$ cat src/rtl/prog_counter_pkg.sv
// ---------------------------------------------------------------------------
// prog_counter_pkg
// Shared types and defaults for the programmable up/down counter.
//   dir_e       : count direction (maps the up_dn input bit)
//   lim_mode_e  : boundary behaviour (maps the sat_en input bit)
//   DEFAULT_*   : default parameter values used by the counter modules
// ---------------------------------------------------------------------------
package prog_counter_pkg;

    typedef enum logic {
        DIR_DOWN = 1'b0,
        DIR_UP   = 1'b1
    } dir_e;

    typedef enum logic {
        MODE_WRAP = 1'b0,
        MODE_SAT  = 1'b1
    } lim_mode_e;

    localparam int DEFAULT_WIDTH = 8;

endpackage : prog_counter_pkg

$ cat src/rtl/prog_counter_next.sv
// ---------------------------------------------------------------------------
// prog_counter_next
// Purely combinational step calculator for prog_counter. Given the current
// count, the modulus and the direction/mode controls it returns the value the
// counter would take on an enabled step.
// Ports:
//   out      in  WIDTH  current count
//   modulus  in  WIDTH  inclusive upper limit
//   up_dn    in  1      1 = count up, 0 = count down
//   sat_en   in  1      1 = saturate at the boundary, 0 = wrap
//   next_val out WIDTH  count after an enabled step
//   boundary out 1      current count sits on the limit for this direction
//   wrap_evt out 1      an enabled step from here is a wrap step
// ---------------------------------------------------------------------------
module prog_counter_next
    import prog_counter_pkg::*;
#(
    parameter int WIDTH = DEFAULT_WIDTH
) (
    input  logic [WIDTH-1:0] out,
    input  logic [WIDTH-1:0] modulus,
    input  logic             up_dn,
    input  logic             sat_en,
    output logic [WIDTH-1:0] next_val,
    output logic             boundary,
    output logic             wrap_evt
);

    localparam logic [WIDTH-1:0] ONE = {{(WIDTH-1){1'b0}}, 1'b1};

    dir_e      dir;
    lim_mode_e mode;

    assign dir  = dir_e'(up_dn);
    assign mode = lim_mode_e'(sat_en);

    always_comb begin
        // ">=" rather than "==" so a count left above a freshly lowered
        // modulus (or loaded above it) still counts as being at the limit.
        if (dir == DIR_UP) begin
            boundary = (out >= modulus);
        end else begin
            boundary = (out == '0);
        end

        wrap_evt = boundary && (mode == MODE_WRAP);

        next_val = out;
        if (!boundary) begin
            // Off the boundary the +/-1 can never cross 0 or all-ones:
            // up implies out < modulus <= max, down implies out > 0.
            if (dir == DIR_UP) begin
                next_val = out + ONE;
            end else begin
                next_val = out - ONE;
            end
        end else if (mode == MODE_WRAP) begin
            next_val = (dir == DIR_UP) ? '0 : modulus;
        end else begin
            // Saturate: hold, except an up count stranded above the
            // modulus is pulled back down onto it.
            if ((dir == DIR_UP) && (out > modulus)) begin
                next_val = modulus;
            end
        end
    end

endmodule : prog_counter_next

$ cat src/rtl/prog_counter.sv
// ---------------------------------------------------------------------------
// prog_counter
// Loadable up/down counter with programmable modulus, wrap or saturate
// behaviour at the limit, a one-cycle wrap pulse and a sticky overflow flag.
// Edge priority: clr > load > enable > hold.
// Ports:
//   clk      in  1      rising-edge clock
//   rst      in  1      asynchronous active-low reset
//   data     in  WIDTH  value captured on load
//   load     in  1      synchronous load of data (taken verbatim)
//   enable   in  1      count step enable
//   up_dn    in  1      1 = up, 0 = down
//   modulus  in  WIDTH  inclusive upper limit, sampled every cycle
//   sat_en   in  1      1 = saturate, 0 = wrap
//   clr      in  1      synchronous clear to RST_VAL (also clears ovf)
//   ovf_clr  in  1      synchronous clear of ovf (a same-edge set wins)
//   out      out WIDTH  registered count
//   wrap_p   out 1      registered pulse, high the cycle after a wrap step
//   at_lim   out 1      combinational: out is at the limit for up_dn
//   ovf      out 1      sticky flag, set by any enabled boundary step
// ---------------------------------------------------------------------------
module prog_counter
    import prog_counter_pkg::*;
#(
    parameter int               WIDTH   = DEFAULT_WIDTH,
    parameter logic [WIDTH-1:0] RST_VAL = '0
) (
    input  logic             clk,
    input  logic             rst,
    input  logic [WIDTH-1:0] data,
    input  logic             load,
    input  logic             enable,
    input  logic             up_dn,
    input  logic [WIDTH-1:0] modulus,
    input  logic             sat_en,
    input  logic             clr,
    input  logic             ovf_clr,
    output logic [WIDTH-1:0] out,
    output logic             wrap_p,
    output logic             at_lim,
    output logic             ovf
);

    logic [WIDTH-1:0] out_reg;
    logic [WIDTH-1:0] out_next;
    logic             wrap_p_reg;
    logic             wrap_p_next;
    logic             ovf_reg;
    logic             ovf_next;

    logic [WIDTH-1:0] step_val;
    logic             boundary;
    logic             wrap_evt;
    logic             step_taken;

    prog_counter_next #(
        .WIDTH (WIDTH)
    ) u_next (
        .out      (out_reg),
        .modulus  (modulus),
        .up_dn    (up_dn),
        .sat_en   (sat_en),
        .next_val (step_val),
        .boundary (boundary),
        .wrap_evt (wrap_evt)
    );

    // A step only happens when neither clear nor load claims the edge.
    assign step_taken = enable && !clr && !load;

    always_comb begin
        out_next    = out_reg;
        wrap_p_next = 1'b0;

        if (clr) begin
            out_next = RST_VAL;
        end else if (load) begin
            out_next = data;
        end else if (enable) begin
            out_next    = step_val;
            wrap_p_next = wrap_evt;
        end
    end

    // Overflow: clr dominates, then a boundary step sets, then ovf_clr.
    always_comb begin
        ovf_next = ovf_reg;
        if (clr) begin
            ovf_next = 1'b0;
        end else if (step_taken && boundary) begin
            ovf_next = 1'b1;
        end else if (ovf_clr) begin
            ovf_next = 1'b0;
        end
    end

    always_ff @(posedge clk or negedge rst) begin
        if (!rst) begin
            out_reg    <= RST_VAL;
            wrap_p_reg <= 1'b0;
            ovf_reg    <= 1'b0;
        end else begin
            out_reg    <= out_next;
            wrap_p_reg <= wrap_p_next;
            ovf_reg    <= ovf_next;
        end
    end

    assign out    = out_reg;
    assign wrap_p = wrap_p_reg;
    assign ovf    = ovf_reg;
    assign at_lim = boundary;

endmodule : prog_counter

$ cat config.mk
export PLATFORM = asap7
export DESIGN_NAME = prog_counter
export DESIGN_NICKNAME = d
export VERILOG_FILES = /design/src/rtl/prog_counter_pkg.sv /design/src/rtl/prog_counter_next.sv /design/src/rtl/prog_counter.sv
export SDC_FILE = /design/constraint.sdc
export NUM_CORES = 1
export LEC_CHECK = 0
export BUFFER_PORTS_ARGS = -buffer_cell BUFx2_ASAP7_75t_R
export CAP_MARGIN = 30
export CORE_UTILIZATION = 50
export CORNER = TC
export CTS_BUF_LIST = BUFx16f_ASAP7_75t_R
export DETAILED_ROUTE_END_ITERATION = 12
export GPL_TIMING_DRIVEN = 1
export PLACE_DENSITY = 0.76
export SLEW_MARGIN = 25
export SYNTH_ARGS = -nofsm -noshare
export SYNTH_HDL_FRONTEND = slang
export SYNTH_SLANG_ARGS = --single-unit
$ cat constraint.sdc
# times in ps, capacitances in fF
create_clock -name clk -period 358 [get_ports clk]
set_input_delay 17.9 -clock clk [delete_from_list [all_inputs] [get_ports clk]]
set_output_delay 17.9 -clock clk [all_outputs]
set_load 3 [all_outputs]
**After elaboration in Yosys (flattened, before gate mapping)**

Index checks and enable logic that the tools add are counted.

- Memories: 0
- Output and inout port bits: 11
- Bits in writable memories: 0
- Logic and storage cells: 35
- Flip-flop bits (word level): 10
- Latch bits: 0
- Bits in read-only memories: 0
- Input bits: 24

- Mux-type cells: 15
- $add $sub $neg: 2
- Shift operators: 0
- $lt $le $gt $ge: 2
- Div/mod/pow operators: 0
- Bitwise gates (word level): 1
- $mul: 0
- Reduce and logical (&&, ||, !) cells: 11
- Eq/ne operators: 1

Operators by type and width:

| operator | number |
|---|---|
| 8-bit 2-to-1 mux | 8 |
| 8-bit by 1-bit adder with 8-bit output, second input constant | 1 |
| 8-bit greater-or-equal comparator | 1 |
| 8-bit > comparator | 1 |
| 8-bit logical NOT | 1 |
| 8-bit by 1-bit subtractor with 8-bit output, second input constant | 1 |
| 1-bit 2-to-1 mux | 7 |
| 3-bit nonzero test | 2 |
| 1-bit logical AND | 5 |
| 5-bit by 4-bit inequality test with 1-bit output, second input constant | 1 |
| 1-bit logical NOT | 2 |
| 2-bit AND reduction | 1 |
| 1-bit NOT | 1 |

**Depth between registers and ports, before layout**

Gate-level depths: netlist of run 1.

- Depth after elaboration: 8
- Mapped depth: 9
- Mapped depth without buffers: 8

**Hierarchy**

A second synthesis of run 1 with hierarchy kept.

- Cell total of the unflattened synthesis: 184
- Area total of the unflattened synthesis: 21.097 um^2

Modules (own cells, without submodules):

| module | cells an instance | area each (um^2) | sequential area each (um^2) | times used |
|---|---|---|---|---|
| prog_counter_next | 122 | 12.845 | 0.000 | 1 |
| prog_counter | 62 | 8.252 | 3.791 | 1 |

**Worst setup path before layout of run 1**

Ideal clock, no wire load.

- Path type: register to register
- Start point: reg out_reg[0], in the netlist out[0]
- End point: reg out_reg[7], in the netlist out[7]
- Library setup time: 27.0 ps
- Buffers on the path: 2
- Stages on the path, launching flop included: 10
- Arrival time: 304.5 ps
- Setup slack: 26.4 ps
- Data required time: 331.0 ps
- Clock period less this slack: 331.6 ps
- Path through: DFFASRHQNx1 BUFx6f OA211x2 OR4x1 AO21x2 AND3x2 BUFx6f AO21x1 OA21x2 OAI22x1

- Word-level cells in the longest chain between the ends: 6
- Elaborated cells on any way between the ends: 14
- Classes of those cells: 2 x add/sub; 2 x order compare; 1 x eq/ne; 6 x mux; 3 x reduce/logical

RTL lines:

| element | line | source |
|---|---|---|
| start, declared | prog_counter.sv:44 | `logic [WIDTH-1:0] out_reg;` |
| start signal, assigned | prog_counter.sv:103 | `out_reg <= out_next;` |
| 8-bit by 1-bit subtractor with 8-bit output, or another cell as far along | prog_counter_next.sv:55 | `next_val = out - ONE;` |
| 8-bit 2-to-1 mux or 1-bit 2-to-1 mux (tied branches) | prog_counter_next.sv:52, prog_counter_next.sv:40 |  |
| 8-bit 2-to-1 mux | prog_counter_next.sv:49 | `if (!boundary) begin` |
| 8-bit 2-to-1 mux | prog_counter.sv:79 | `end else if (enable) begin` |
| 8-bit 2-to-1 mux | prog_counter.sv:77 | `end else if (load) begin` |
| 8-bit 2-to-1 mux | prog_counter.sv:75 | `if (clr) begin` |

Parallel ways exist; a longest one is shown, timed or not. The select of a mux whose other input is x is not followed.
A chain may end at the register's enable or synchronous reset.

**Final worst setup path of run 1**

- Start point: reg out_reg[0], in the netlist out[0]
- End point: out at_lim

- Word-level cells in the longest chain between the ends: 2
- Elaborated cells on any way between the ends: 3
- Classes of those cells: 1 x order compare; 1 x mux; 1 x reduce/logical

RTL lines:

| element | line | source |
|---|---|---|
| 8-bit greater-or-equal comparator or 8-bit logical NOT (tied branches) | prog_counter_next.sv:41, prog_counter_next.sv:43 |  |
| 1-bit 2-to-1 mux * | prog_counter_next.sv:40 | `if (dir == DIR_UP) begin` |
| end, declared | prog_counter.sv:40 | `output logic at_lim,` |

Mark *: on every way between the ends. The rest lies on a longest branch, timed or not.

==> results.py, run 1 <==
metrics = {
    "pwr": {
        "switching_share_pct": 33.4,
        "power_density_nw_per_um2": 8690,
        "p_switching_uw": 69.2,
        "power_frac_clock_pct": 35.3,
        "seqPwrFrac_pct": 16.6,
        "internal_power_uw": 138,
        "ir_worst_vdd_mv": 3.02,
        "power_frac_comb_pct": 48.1,
        "leakagePower_nw": 17.8,
    },
    "logic_synthesis": {
        "synth_adder_area_share_pct": 2.49,
        "ys_warn_count": 1,
        "synth_cell_types": 38,
        "yosysSeqAreaShare_pct": 20.2,
        "async_flop_share_pct": 100,
        "syn_area_per_cell_sq_um": 0.124,
        "synth_comb_area_leader": "simple AND/OR/NAND/NOR gates",
        "synthSimpleGateAreaFrac_pct": 27.6,
        "synth_compound_area_share_pct": 25.7,
        "ys_ff_latch": 10,
        "syn_area_sq_um": 18.7,
        "synthCells": 151,
        "synth_xor_area_share_pct": 13.1,
        "synth_ff_type": "DFFASRHQNx1",
    },
    "global_routing": {
        "grtUsageTotal_pct": 7.77,
        "grt_pass1_vias": 1467,
        "grt_start_max_net_pins": 15,
        "overflow": 0,
        "grt_pass1_wl_microns": 653,
    },
    "cells_and_area": {
        "fin_util_pct": 66.4,
        "design_area_sq_um": 23.9,
        "area_growth_pct": 27.4,
        "stdcell_count": 243,
        "nNetsFinal": 226,
        "antenna_cells": 0,
        "largest_reg_flops": 8,
        "fillers": 208,
        "drive_gt1_share_pct": 46.2,
    },
    "floorplan": {
        "initial_core_util_pct": 52.2,
        "die-height_microns": 8.12,
        "ios": 35,
        "rows": 22,
        "core_area_sq_um": 35.9,
        "die_area_sq_um": 66.0,
        "die_x_microns": 8.12,
    },
    "timing": {
        "fin_crit_sh_pct": 94.9,
        "skew_ps": 1.09,
        "drv_slew": 0,
        "hold_viol": 0,
        "setup-violations-final": 0,
        "period_needed_ps": 340,
        "worstMarginPinSlew_ps": 59.9,
        "fin_ws_ps": 18.1,
        "maxSlewHeadroom_pct": 81.3,
        "tns_ps": 0,
        "fmax_ghz": 2.94,
        "rsz0062_at_grt": "false",
    },
    "setup_path": {
        "cp_max_fo": 14,
        "crit_arrival_ps": 322,
        "cp-end-kind": "output port",
        "rrSetupSlack_ps": 21,
        "path_delay_family": "compound AO/OA/AOI/OAI gates",
        "cp-start-kind": "flip-flop",
        "crit_slowest_cell": "DFFASRHQNx1",
        "cp_cell_sequence": "OA211x2 > OR4x1 > AO21x2 > AND3x2 > INVx1 > BUFx2",
        "crit_required_ps": 340,
        "regToRegStartpoint": "out[0]$_DFFE_PN0P_",
        "crit_type": "flip-flop to output port",
        "cp_slowest_stage_delay_ps": 76,
        "path_buf_inv": 2,
        "cp-startpoint": "out[0]$_DFFE_PN0P_",
    },
    "routing": {
        "drtIter0Drc": 62,
        "ant_nets": 0,
        "wl_m2_microns": 145,
        "wl_microns": 406,
        "drt-wirelength-per-cell_microns": 1.67,
        "viasPerCell": 6.39,
        "drcViolationCount": 0,
        "first_pass_iters": 3,
        "m3WireLength_microns": 202,
        "vias": 1552,
        "route.m4.wl_microns": 30,
    },
    "clocking": {
        "clockBufferDepth": 2,
        "htree_levels": 1,
        "clk_latency_ps": 35,
        "ctsResizeCount": 0,
        "clk_pin_slew_ps": 8,
        "cts_sinks": 10,
        "cts_tree": "built",
        "cts_root_buffer": "BUFx16f",
        "numCtsBuffers": 3,
        "postCtsSetupBuffers": 0,
    },
    "placement": {
        "hpwl_microns": 337,
        "gp_congestion": 0.514,
        "port_buffers": 34,
        "place_area_sq_um": 22.8,
        "dp.cells": 239,
        "dp_slack_ps": 23.5,
    },
    "outcome": {
        "status": "complete, no violations",
    },
    "hold_path": {
        "worstHoldPathType": "input pin to asynchronous set/reset pin",
    },
    "run": {
        "maxCapViolations": 0,
    },
}
## worst reg2reg max path: cells and delay by family (launching register included)
kind / cells / stage delay (ps)
AND/OR/NAND/NOR: 2 / 74
flip-flops: 1 / 76
AO/OA/AOI/OAI: 5 / 180
## cells in the mapped netlist (all sizes together) (3+ instances only)
library cell,instances,share of area (%)
XNOR2,12,11
OR4,6,3.3
AND3,5,2.4
AND2,8,3.7
NAND2,9,4.2
OA211,5,3.1
OAI21,3,1.9
AND4,3,1.6
AO221,6,4.7
XOR2,3,2.6
AO22,3,2.2
NOR2,12,5.6
INV,19,4.4
BUF,11,6.2
AOI21,3,1.9
OAI22,3,2.3
AO21,9,4.5
OR5,3,1.9
DFFASRHQN,10,20
OA21,4,2.2
## kinds of logic after synthesis
logic type | after synthesis
xor gates and xnor gates | 15
buffers and inverters | 30
AOI/OAI and AO/OA | 39
DFF | 10
and+or+nand+nor | 53
other | 1
adders and majority gates | 3
## power by group through the flow
stage / Sequential, mW / Combinational (mW) / Clock [mW]
3_3_place_gp: 0.0344 / 0.0983 / 0
4_1_cts: 0.0344 / 0.0999 / 0.0738
3_5_place_dp: 0.0347 / 0.0993 / 0
2_1_floorplan: 0.0325 / 0.0828 / 0
6_report: 0.0344 / 0.0998 / 0.0732
5_1_grt: 0.0349 / 0.104 / 0.0751
## path summary, 6_finish.rpt
path	endpoint	depth (start not counted)
min in group clk	ovf$_DFFE_PN0P_	2
setup reg to reg	out[3]$_DFFE_PN0P_	7
hold / removal	wrap_p$_DFF_PN0_	2
setup / recovery	at_lim	6
hold reg to reg	ovf$_DFFE_PN0P_	2
max in group asynchronous	out[2]$_DFFE_PN0P_	2
## layout by cell type, fill, tap and decap left out, types with 2 or more instances in the layout
master       instances
NAND2x1              9
AO21x1               5
BUFx16f              3
OAI21x1              3
DFFASRHQNx1         10
TIEHIx1             10
OR5x1                3
AO221x1              6
AND4x1               3
NOR2x1              12
AO21x2               4
XNOR2x2              9
INVx1               19
BUFx2               35
BUFx3               11
XOR2x2               3
AOI21x1              3
OA21x2               4
AND2x2               8
OR4x1                6
OA211x2              5
OAI22x1              3
MAJx2                2
XNOR2x1              3
AND3x1               4
AO22x1               2
OR2x2                2
OR3x1                2
## layer usage
| layer | track usage [%] | vias to the layer above | part of all wire (%) |
|---|---|---|---|
| M1 | - | 605 | - |
| M2 | 16.9 | 825 | 36 |
| M3 | 15.3 | 96 | 50 |
| M4 | 1.62 | 26 | 7.4 |
| M5 | 4.13 | 0 | 6.9 |
| M6 | 0 | 0 | 0 |
| M7 | 0 | - | 0 |
## final cells by class
cell class / count / area, sq um / area share (%)
Timing Repair Buffer: 47 / 3.66 / 15.3
Inverter: 19 / 0.831 / 3.48
Tie cell: 10 / 0.437 / 1.83
Multi-Input combinational cell: 110 / 12.9 / 54.1
Clock buffer: 3 / 0.962 / 4.03
Tap cell: 44 / 1.28 / 5.38
Sequential cell: 10 / 3.79 / 15.9
## timing repair
| item | CTS | global route |
|---|---|---|
| setup endpoints to repair | 0 | 0 |
| hold buffers | 1 | 0 |
| hold endpoints to repair | 10 | 0 |
## through the flow
step | hold WS [ps] | power (mW)
detailed placement | 21.7 | 0.134
finish | 1.17 | 0.207
global placement | 21.0 | 0.133
CTS | 1.40 | 0.208
global route | 2.79 | 0.214
floorplan | -3.26 | 0.115
(Power assumes the default switching activity.)
==> run 2: changes to the inputs <==
BUFFER_PORTS_ARGS = -buffer_cell BUFx3_ASAP7_75t_R   (was -buffer_cell BUFx2_ASAP7_75t_R)
==> run 2 against run 1 <==
Against the previous run: via count fell by 1.2%; register-to-register slack barely moved; sequential share of layout area decreased by 0.30 points; count of clock-buffer cells in the layout did not move; total power grew 1.4%.
==> results.py, run 2 (synthesis gave the netlist of run 1 again) <==
metrics = {
    "routing": {
        "m3WireLength_microns": 192,
        "first_pass_iters": 4,
        "drt-wirelength-per-cell_microns": 1.65,
        "ant_nets": 0,
        "drcViolationCount": 0,
        "route.m4.wl_microns": 29,
        "wl_m2_microns": 148,
        "wl_microns": 401,
        "drtIter0Drc": 51,
        "viasPerCell": 6.31,
        "vias": 1533,
    },
    "pwr": {
        "p_switching_uw": 69.0,
        "ir_worst_vdd_mv": 3.13,
        "leakagePower_nw": 19.0,
        "seqPwrFrac_pct": 16.3,
        "internal_power_uw": 141,
        "switching_share_pct": 32.8,
        "power_density_nw_per_um2": 8640,
        "power_frac_clock_pct": 34.7,
        "power_frac_comb_pct": 49.0,
    },
    "cells_and_area": {
        "largest_reg_flops": 8,
        "fillers": 215,
        "nNetsFinal": 226,
        "design_area_sq_um": 24.3,
        "area_growth_pct": 29.9,
        "final_common_cell": "BUFx3",
        "antenna_cells": 0,
        "seq_area_sq_um": 3.79,
        "multi_input_area_sq_um": 12.9,
        "final_cell_mix": "BUFx3 (43), INVx1 (19), NOR2x1 (12), DFFASRHQNx1 (10), TIEHIx1 (10)",
        "drive_gt1_share_pct": 46.2,
    },
    "floorplan": {
        "initial_core_util_pct": 52.2,
        "core_area_sq_um": 35.9,
        "ios": 35,
        "die-height_microns": 8.12,
        "die_x_microns": 8.12,
        "die_area_sq_um": 66.0,
        "rows": 22,
    },
    "clocking": {
        "cts_sinks": 10,
        "clk_pin_slew_ps": 8,
        "ctsResizeCount": 0,
        "clk_latency_ps": 34,
        "htree_levels": 1,
        "numCtsBuffers": 3,
        "cts_root_buffer": "BUFx16f",
        "cts_tree": "built",
        "clockBufferDepth": 2,
    },
    "setup_path": {
        "crit_type": "flip-flop to flip-flop",
        "cp-end-kind": "flip-flop",
        "r2r_end": "out[2]$_DFFE_PN0P_",
        "crit_required_ps": 386,
        "cp_max_fo": 11,
        "crit_arrival_ps": 364,
        "rrSetupSlack_ps": 22,
        "reg2regPathDepth": 7,
        "cp_cell_sequence": "OA211x2 > OR4x1 > AO21x2 > AOI21x1 > NOR3x2 > OA211x2 > AO21x2",
        "cp-start-kind": "flip-flop",
        "cp_slowest_stage_delay_ps": 77,
        "crit_slowest_cell": "DFFASRHQNx1",
        "regToRegStartpoint": "out[0]$_DFFE_PN0P_",
    },
    "global_routing": {
        "grt_pass1_vias": 1509,
        "overflow": 0,
        "grt_start_max_net_pins": 16,
        "grt_pass1_wl_microns": 646,
        "grtUsageTotal_pct": 7.73,
    },
    "placement": {
        "port_buffers": 34,
        "gp_congestion": 0.506,
        "place_area_sq_um": 23.2,
        "hpwl_microns": 337,
    },
    "timing": {
        "fmax_ghz": 2.98,
        "rsz0062_at_grt": "false",
        "maxSlewHeadroom_pct": 81.9,
        "hold_viol": 0,
        "period_needed_ps": 336,
        "skew_ps": 0.967,
        "fin_crit_sh_pct": 93.8,
        "setup-violations-final": 0,
        "drv_slew": 0,
        "worstMarginPinSlew_ps": 58.0,
        "tns_ps": 0,
    },
    "hold_path": {
        "hold_path.startpoint": "ovf_clr",
        "worstHoldPathType": "input pin to flip-flop",
        "min_to": "ovf$_DFFE_PN0P_",
        "hold_depth": 3,
    },
    "outcome": {
        "status": "complete, no violations",
    },
    "run": {
        "maxCapViolations": 0,
    },
}
## run 2: cell types whose count changed in the layout (fill, tap and decap cells not counted)
| cell | change |
|---|---|
| BUFx3 | +32 |
| BUFx2 | -32 |
## run 2: metrics by stage
step	hold WS, ps	total power [mW]	utilization, %	setup WS [ps]	std cells
after floorplan	-3.26	0.115	-	26.4	160
after global placement	16.1	0.136	64.4	30.5	237
after detailed placement	16.2	0.137	64.4	23.5	237
after CTS	9.98	0.211	67.7	22.7	243
after global routing	9.87	0.217	67.7	15.6	243
final	10.4	0.210	67.7	22.0	243
## run 2: how the worst max path moves through the flow
stage / cells after the start / slack (ps) / start / end
global route: 7 / 16 / out[0]$_DFFE_PN0P_ / at_lim
floorplan: 9 / 26 / out[0]$_DFFE_PN0P_ / out[7]$_DFFE_PN0P_
global placement: 7 / 31 / out[0]$_DFFE_PN0P_ / out[2]$_DFFE_PN0P_
finish: 7 / 22 / out[0]$_DFFE_PN0P_ / out[2]$_DFFE_PN0P_
CTS: 7 / 23 / out[0]$_DFFE_PN0P_ / out[2]$_DFFE_PN0P_
detailed placement: 7 / 24 / out[0]$_DFFE_PN0P_ / out[2]$_DFFE_PN0P_
## run 2: final cells by class
type | instances | share of cell area (%)
Clock buffer | 3 | 3.95
Timing Repair Buffer | 47 | 17.0
Tie cell | 10 | 1.80
Inverter | 19 | 3.42
Multi-Input combinational cell | 110 | 53.0
Tap cell | 44 | 5.27
Sequential cell | 10 | 15.6
## run 2: power groups by stage
stage | registers (mW) | logic (mW) | clock network (mW)
global placement | 0.0344 | 0.101 | 0
CTS | 0.0343 | 0.103 | 0.0735
finish | 0.0343 | 0.103 | 0.0729
global route | 0.0347 | 0.107 | 0.0750
floorplan | 0.0325 | 0.0828 | 0
detailed placement | 0.0346 | 0.102 | 0
## run 2: per-layer routing
metal | global-route usage, % | part of all wire [%] | up-vias
M2 | 16.4 | 37 | 812
M1 | - | - | 607
M6 | 0 | 0 | 0
M4 | 1.50 | 7.2 | 26
M5 | 4.46 | 7.5 | 0
M7 | 0 | 0 | -
M3 | 15.4 | 48 | 88
## run 2: critical path: cells and delay by family, from the launching register on
kind | cells | cell delay (ps)
AO/OA/AOI/OAI | 5 | 177
flip-flops | 1 | 77
AND/OR/NAND/NOR | 2 | 73
## run 2: repair_timing
item                                    4_1_cts  5_1_grt
hold buffers                                  3        0
endpoints found under the setup margin        0        0
endpoints found under the hold margin        11        0
setup buffers                                 0        0
==> run 3: changes to the inputs <==
CTS_BUF_LIST = default   (was BUFx16f_ASAP7_75t_R)
PLACE_DENSITY = 0.75   (was 0.76)
SYNTH_HIERARCHICAL = 1   (was default)
SYNTH_MINIMUM_KEEP_SIZE = 0   (was default)
==> run 3 against run 2 <==
Against the previous run: the run now ends with setup timing unresolved; clock power fell by 59%; count of clock-buffer cells in the layout grew 1; total power fell by 24%; setup slack got worse by 64 ps; maximum frequency fell by 16%; via count increased by 27%; design area rose by 13%; routed wire length is 29% higher; utilization up 1.4 points; sequential power shrank 20%; clock skew rose by 2.5 ps; flip-flop and latch count did not move.
==> results.py, run 3 <==
metrics = {
    "setup_path": {
        "cp-end-kind": "flip-flop",
        "rrSetupSlack_ps": -42,
        "crit_type": "flip-flop to flip-flop",
        "crit_cells": 12,
        "cp_cell_sequence": "INVx2 > BUFx3 > NAND2x1 > OAI21x1 > AND4x1 > AO211x2 > NAND2x1 > AO32x1 > OA33x2 > AND2x2 > OR3x1 > OA211x2",
        "path_buf_inv": 2,
        "cp-start-kind": "flip-flop",
        "regToRegStartpoint": "out[3]$_DFFE_PN0P_",
        "crit_slowest_cell": "DFFASRHQNx1",
        "crit_top_cell": "NAND2x1",
        "critPathCapture": "out[7]$_DFFE_PN0P_",
        "path_delay_family": "compound AO/OA/AOI/OAI gates",
        "cp-startpoint": "out[3]$_DFFE_PN0P_",
        "cp_max_fo": 12,
        "cp_slowest_stage_delay_ps": 66,
        "r2r_end": "out[7]$_DFFE_PN0P_",
        "reg2regPathDepth": 12,
        "crit_required_ps": 394,
        "crit_arrival_ps": 435,
    },
    "routing": {
        "vias": 1953,
        "route.m4.wl_microns": 49,
        "drtIter0Drc": 38,
        "wl_m2_microns": 182,
        "m3WireLength_microns": 260,
        "ant_nets": 0,
        "drcViolationCount": 0,
        "drt-wirelength-per-cell_microns": 1.76,
        "wl_microns": 517,
        "first_pass_iters": 3,
        "viasPerCell": 6.64,
    },
    "outcome": {
        "status": "complete, but fails checks",
        "violations": "setup timing",
    },
    "cells_and_area": {
        "area_growth_pct": 30.8,
        "design_area_sq_um": 27.6,
        "final_cell_mix": "BUFx3 (60), INVx1 (16), AND2x2 (15), OA211x2 (13)",
        "nNetsFinal": 274,
        "largest_reg_flops": 8,
        "final_common_cell": "BUFx3",
        "drive_gt1_share_pct": 53.6,
        "seq_area_sq_um": 3.79,
        "fillers": 201,
        "stdcell_count": 294,
        "multi_input_area_sq_um": 14.8,
        "antenna_cells": 0,
    },
    "floorplan": {
        "ios": 35,
        "die_x_microns": 8.50,
        "die_area_sq_um": 72.2,
        "initial_core_util_pct": 52.9,
        "core_area_sq_um": 39.9,
        "die-height_microns": 8.50,
        "rows": 23,
    },
    "pwr": {
        "p_switching_uw": 60.0,
        "ir_worst_vdd_mv": 1.68,
        "internal_power_uw": 99.7,
        "switching_share_pct": 37.6,
        "power_frac_comb_pct": 64.1,
        "power_density_nw_per_um2": 5790,
        "seqPwrFrac_pct": 17.2,
        "leakagePower_nw": 22.8,
        "power_frac_clock_pct": 18.7,
    },
    "logic_synthesis": {
        "synthTopCellsByArea": "DFFASRHQNx1 (18%), OA211x2 (7.2%), AND2x2 (6.2%)",
        "synth_cell_types": 35,
        "ys_top_cells_by_count": "INVx1 (23), AND2x2 (15), OA211x2 (13)",
        "yosysSeqAreaShare_pct": 18.0,
        "yosysMostFrequentCell": "INVx1",
        "synth_compound_area_share_pct": 29.2,
        "synth_area_leader_cell": "DFFASRHQNx1",
        "ys_warn_count": 33,
        "synthSimpleGateAreaFrac_pct": 29.9,
        "syn_area_sq_um": 21.1,
        "synth_ff_type": "DFFASRHQNx1",
        "async_flop_share_pct": 100,
        "synthCells": 184,
        "ys_ff_latch": 10,
        "synth_adder_area_share_pct": 0.968,
        "synth_top_area_share_pct": 18.0,
        "syn_area_per_cell_sq_um": 0.115,
        "synth_comb_area_leader": "simple AND/OR/NAND/NOR gates",
        "synth_xor_area_share_pct": 10.0,
    },
    "global_routing": {
        "grt_start_max_net_pins": 19,
        "grt_pass1_vias": 1821,
        "grtUsageTotal_pct": 9.17,
        "overflow": 0,
        "grt_pass1_wl_microns": 822,
    },
    "clocking": {
        "clk_pin_slew_ps": 22,
        "cts_root_buffer": "BUFx2",
        "numCtsBuffers": 3,
        "htree_levels": 1,
        "cts_sinks": 10,
        "clk_latency_ps": 40,
        "cts_tree": "built",
        "clockBufferDepth": 2,
    },
    "timing": {
        "fin_ws_ps": -41.6,
        "maxSlewHeadroom_pct": 80.5,
        "fmax_ghz": 2.50,
        "hold_viol": 0,
        "period_needed_ps": 400,
        "setup-violations-final": 8,
        "drv_slew": 0,
        "fin_crit_sh_pct": 112,
        "worstMarginPinSlew_ps": 62.3,
        "skew_ps": 3.42,
        "rsz0062_at_grt": "true",
    },
    "hold_path": {
        "worstHoldPathType": "input pin to asynchronous set/reset pin",
    },
    "run": {
        "maxCapViolations": 0,
    },
    "placement": {
        "place_area_sq_um": 26.9,
        "hpwl_microns": 417,
        "port_buffers": 34,
        "dp.cells": 287,
        "gp_congestion": 0.531,
    },
}
## run 3: area by class of cell
class	count	share of cell area, %
clock buffers	4	1.43
flip-flops and latches	10	13.7
well taps	46	4.86
tie cells	10	1.59
inverters	24	4.23
multi-input cells	136	53.6
repair buffers	64	20.5
## run 3: stage by stage
stage | util (%) | hold slack [ps] | power, mW | setup WS, ps | TNS, ps
floorplan | - | -3.26 | 0.104 | -54.6 | -331
global placement | 67.5 | 15.9 | 0.128 | -29.2 | -208
detailed placement | 67.5 | 16.0 | 0.129 | -37.9 | -263
CTS | 68.9 | 1.85 | 0.159 | -38.7 | -270
global route | 69.1 | 1.14 | 0.165 | -48.6 | -359
finish | 69.1 | 1.56 | 0.160 | -41.6 | -294
## run 3: repair_timing
action	in CTS	in global routing
setup endpoints to repair	8	9
endpoints found under the hold margin	10	0
resized for setup	1	0
setup buffers	0	1
hold buffers	2	0
## run 3: cell families (layout without fill, tap and decap cells)
kind of cell             after synthesis  count (layout)
AO/OA/AOI/OAI                         53              53
XOR/XNOR                              13              13
adder cells (fa/ha/maj)                1               1
buffers and inverters                 37              92
flip-flops                            10              10
other                                  1              10
AND/OR/NAND/NOR                       69              69
## run 3: worst min-delay path, cell delays in order
cell	delay, ps
BUFx2	13
BUFx3	14
BUFx2	31
## run 3: layer usage
layer  part of all wire [%]  track usage (%)  vias to the layer above
M1                        -                -                      764
M2                       35             19.2                     1026
M3                       50             19.6                      141
M4                      9.5             2.20                       22
M5                      4.6             3.44                        0
M6                        0                0                        0
M7                        0                0                        -
## run 3: worst min-delay path by stage
stage          from                 end  slack, ps  depth (start not counted)
2_1_floorplan   rst  out[0]$_DFFE_PN0P_         -3                          0
3_3_place_gp    rst  out[4]$_DFFE_PN0P_         16                          1
3_5_place_dp    rst  out[4]$_DFFE_PN0P_         16                          1
4_1_cts         rst  out[4]$_DFFE_PN0P_          2                          3
5_1_grt         rst  out[4]$_DFFE_PN0P_          1                          3
6_report        rst  out[4]$_DFFE_PN0P_          2                          3
## run 3: power groups by stage
stage | combinational [mW] | clock [mW] | sequential, mW
floorplan | 0.0755 | 0 | 0.0282
global placement | 0.0999 | 0 | 0.0280
detailed placement | 0.101 | 0 | 0.0281
CTS | 0.102 | 0.0299 | 0.0275
global route | 0.106 | 0.0313 | 0.0276
finish | 0.102 | 0.0298 | 0.0275
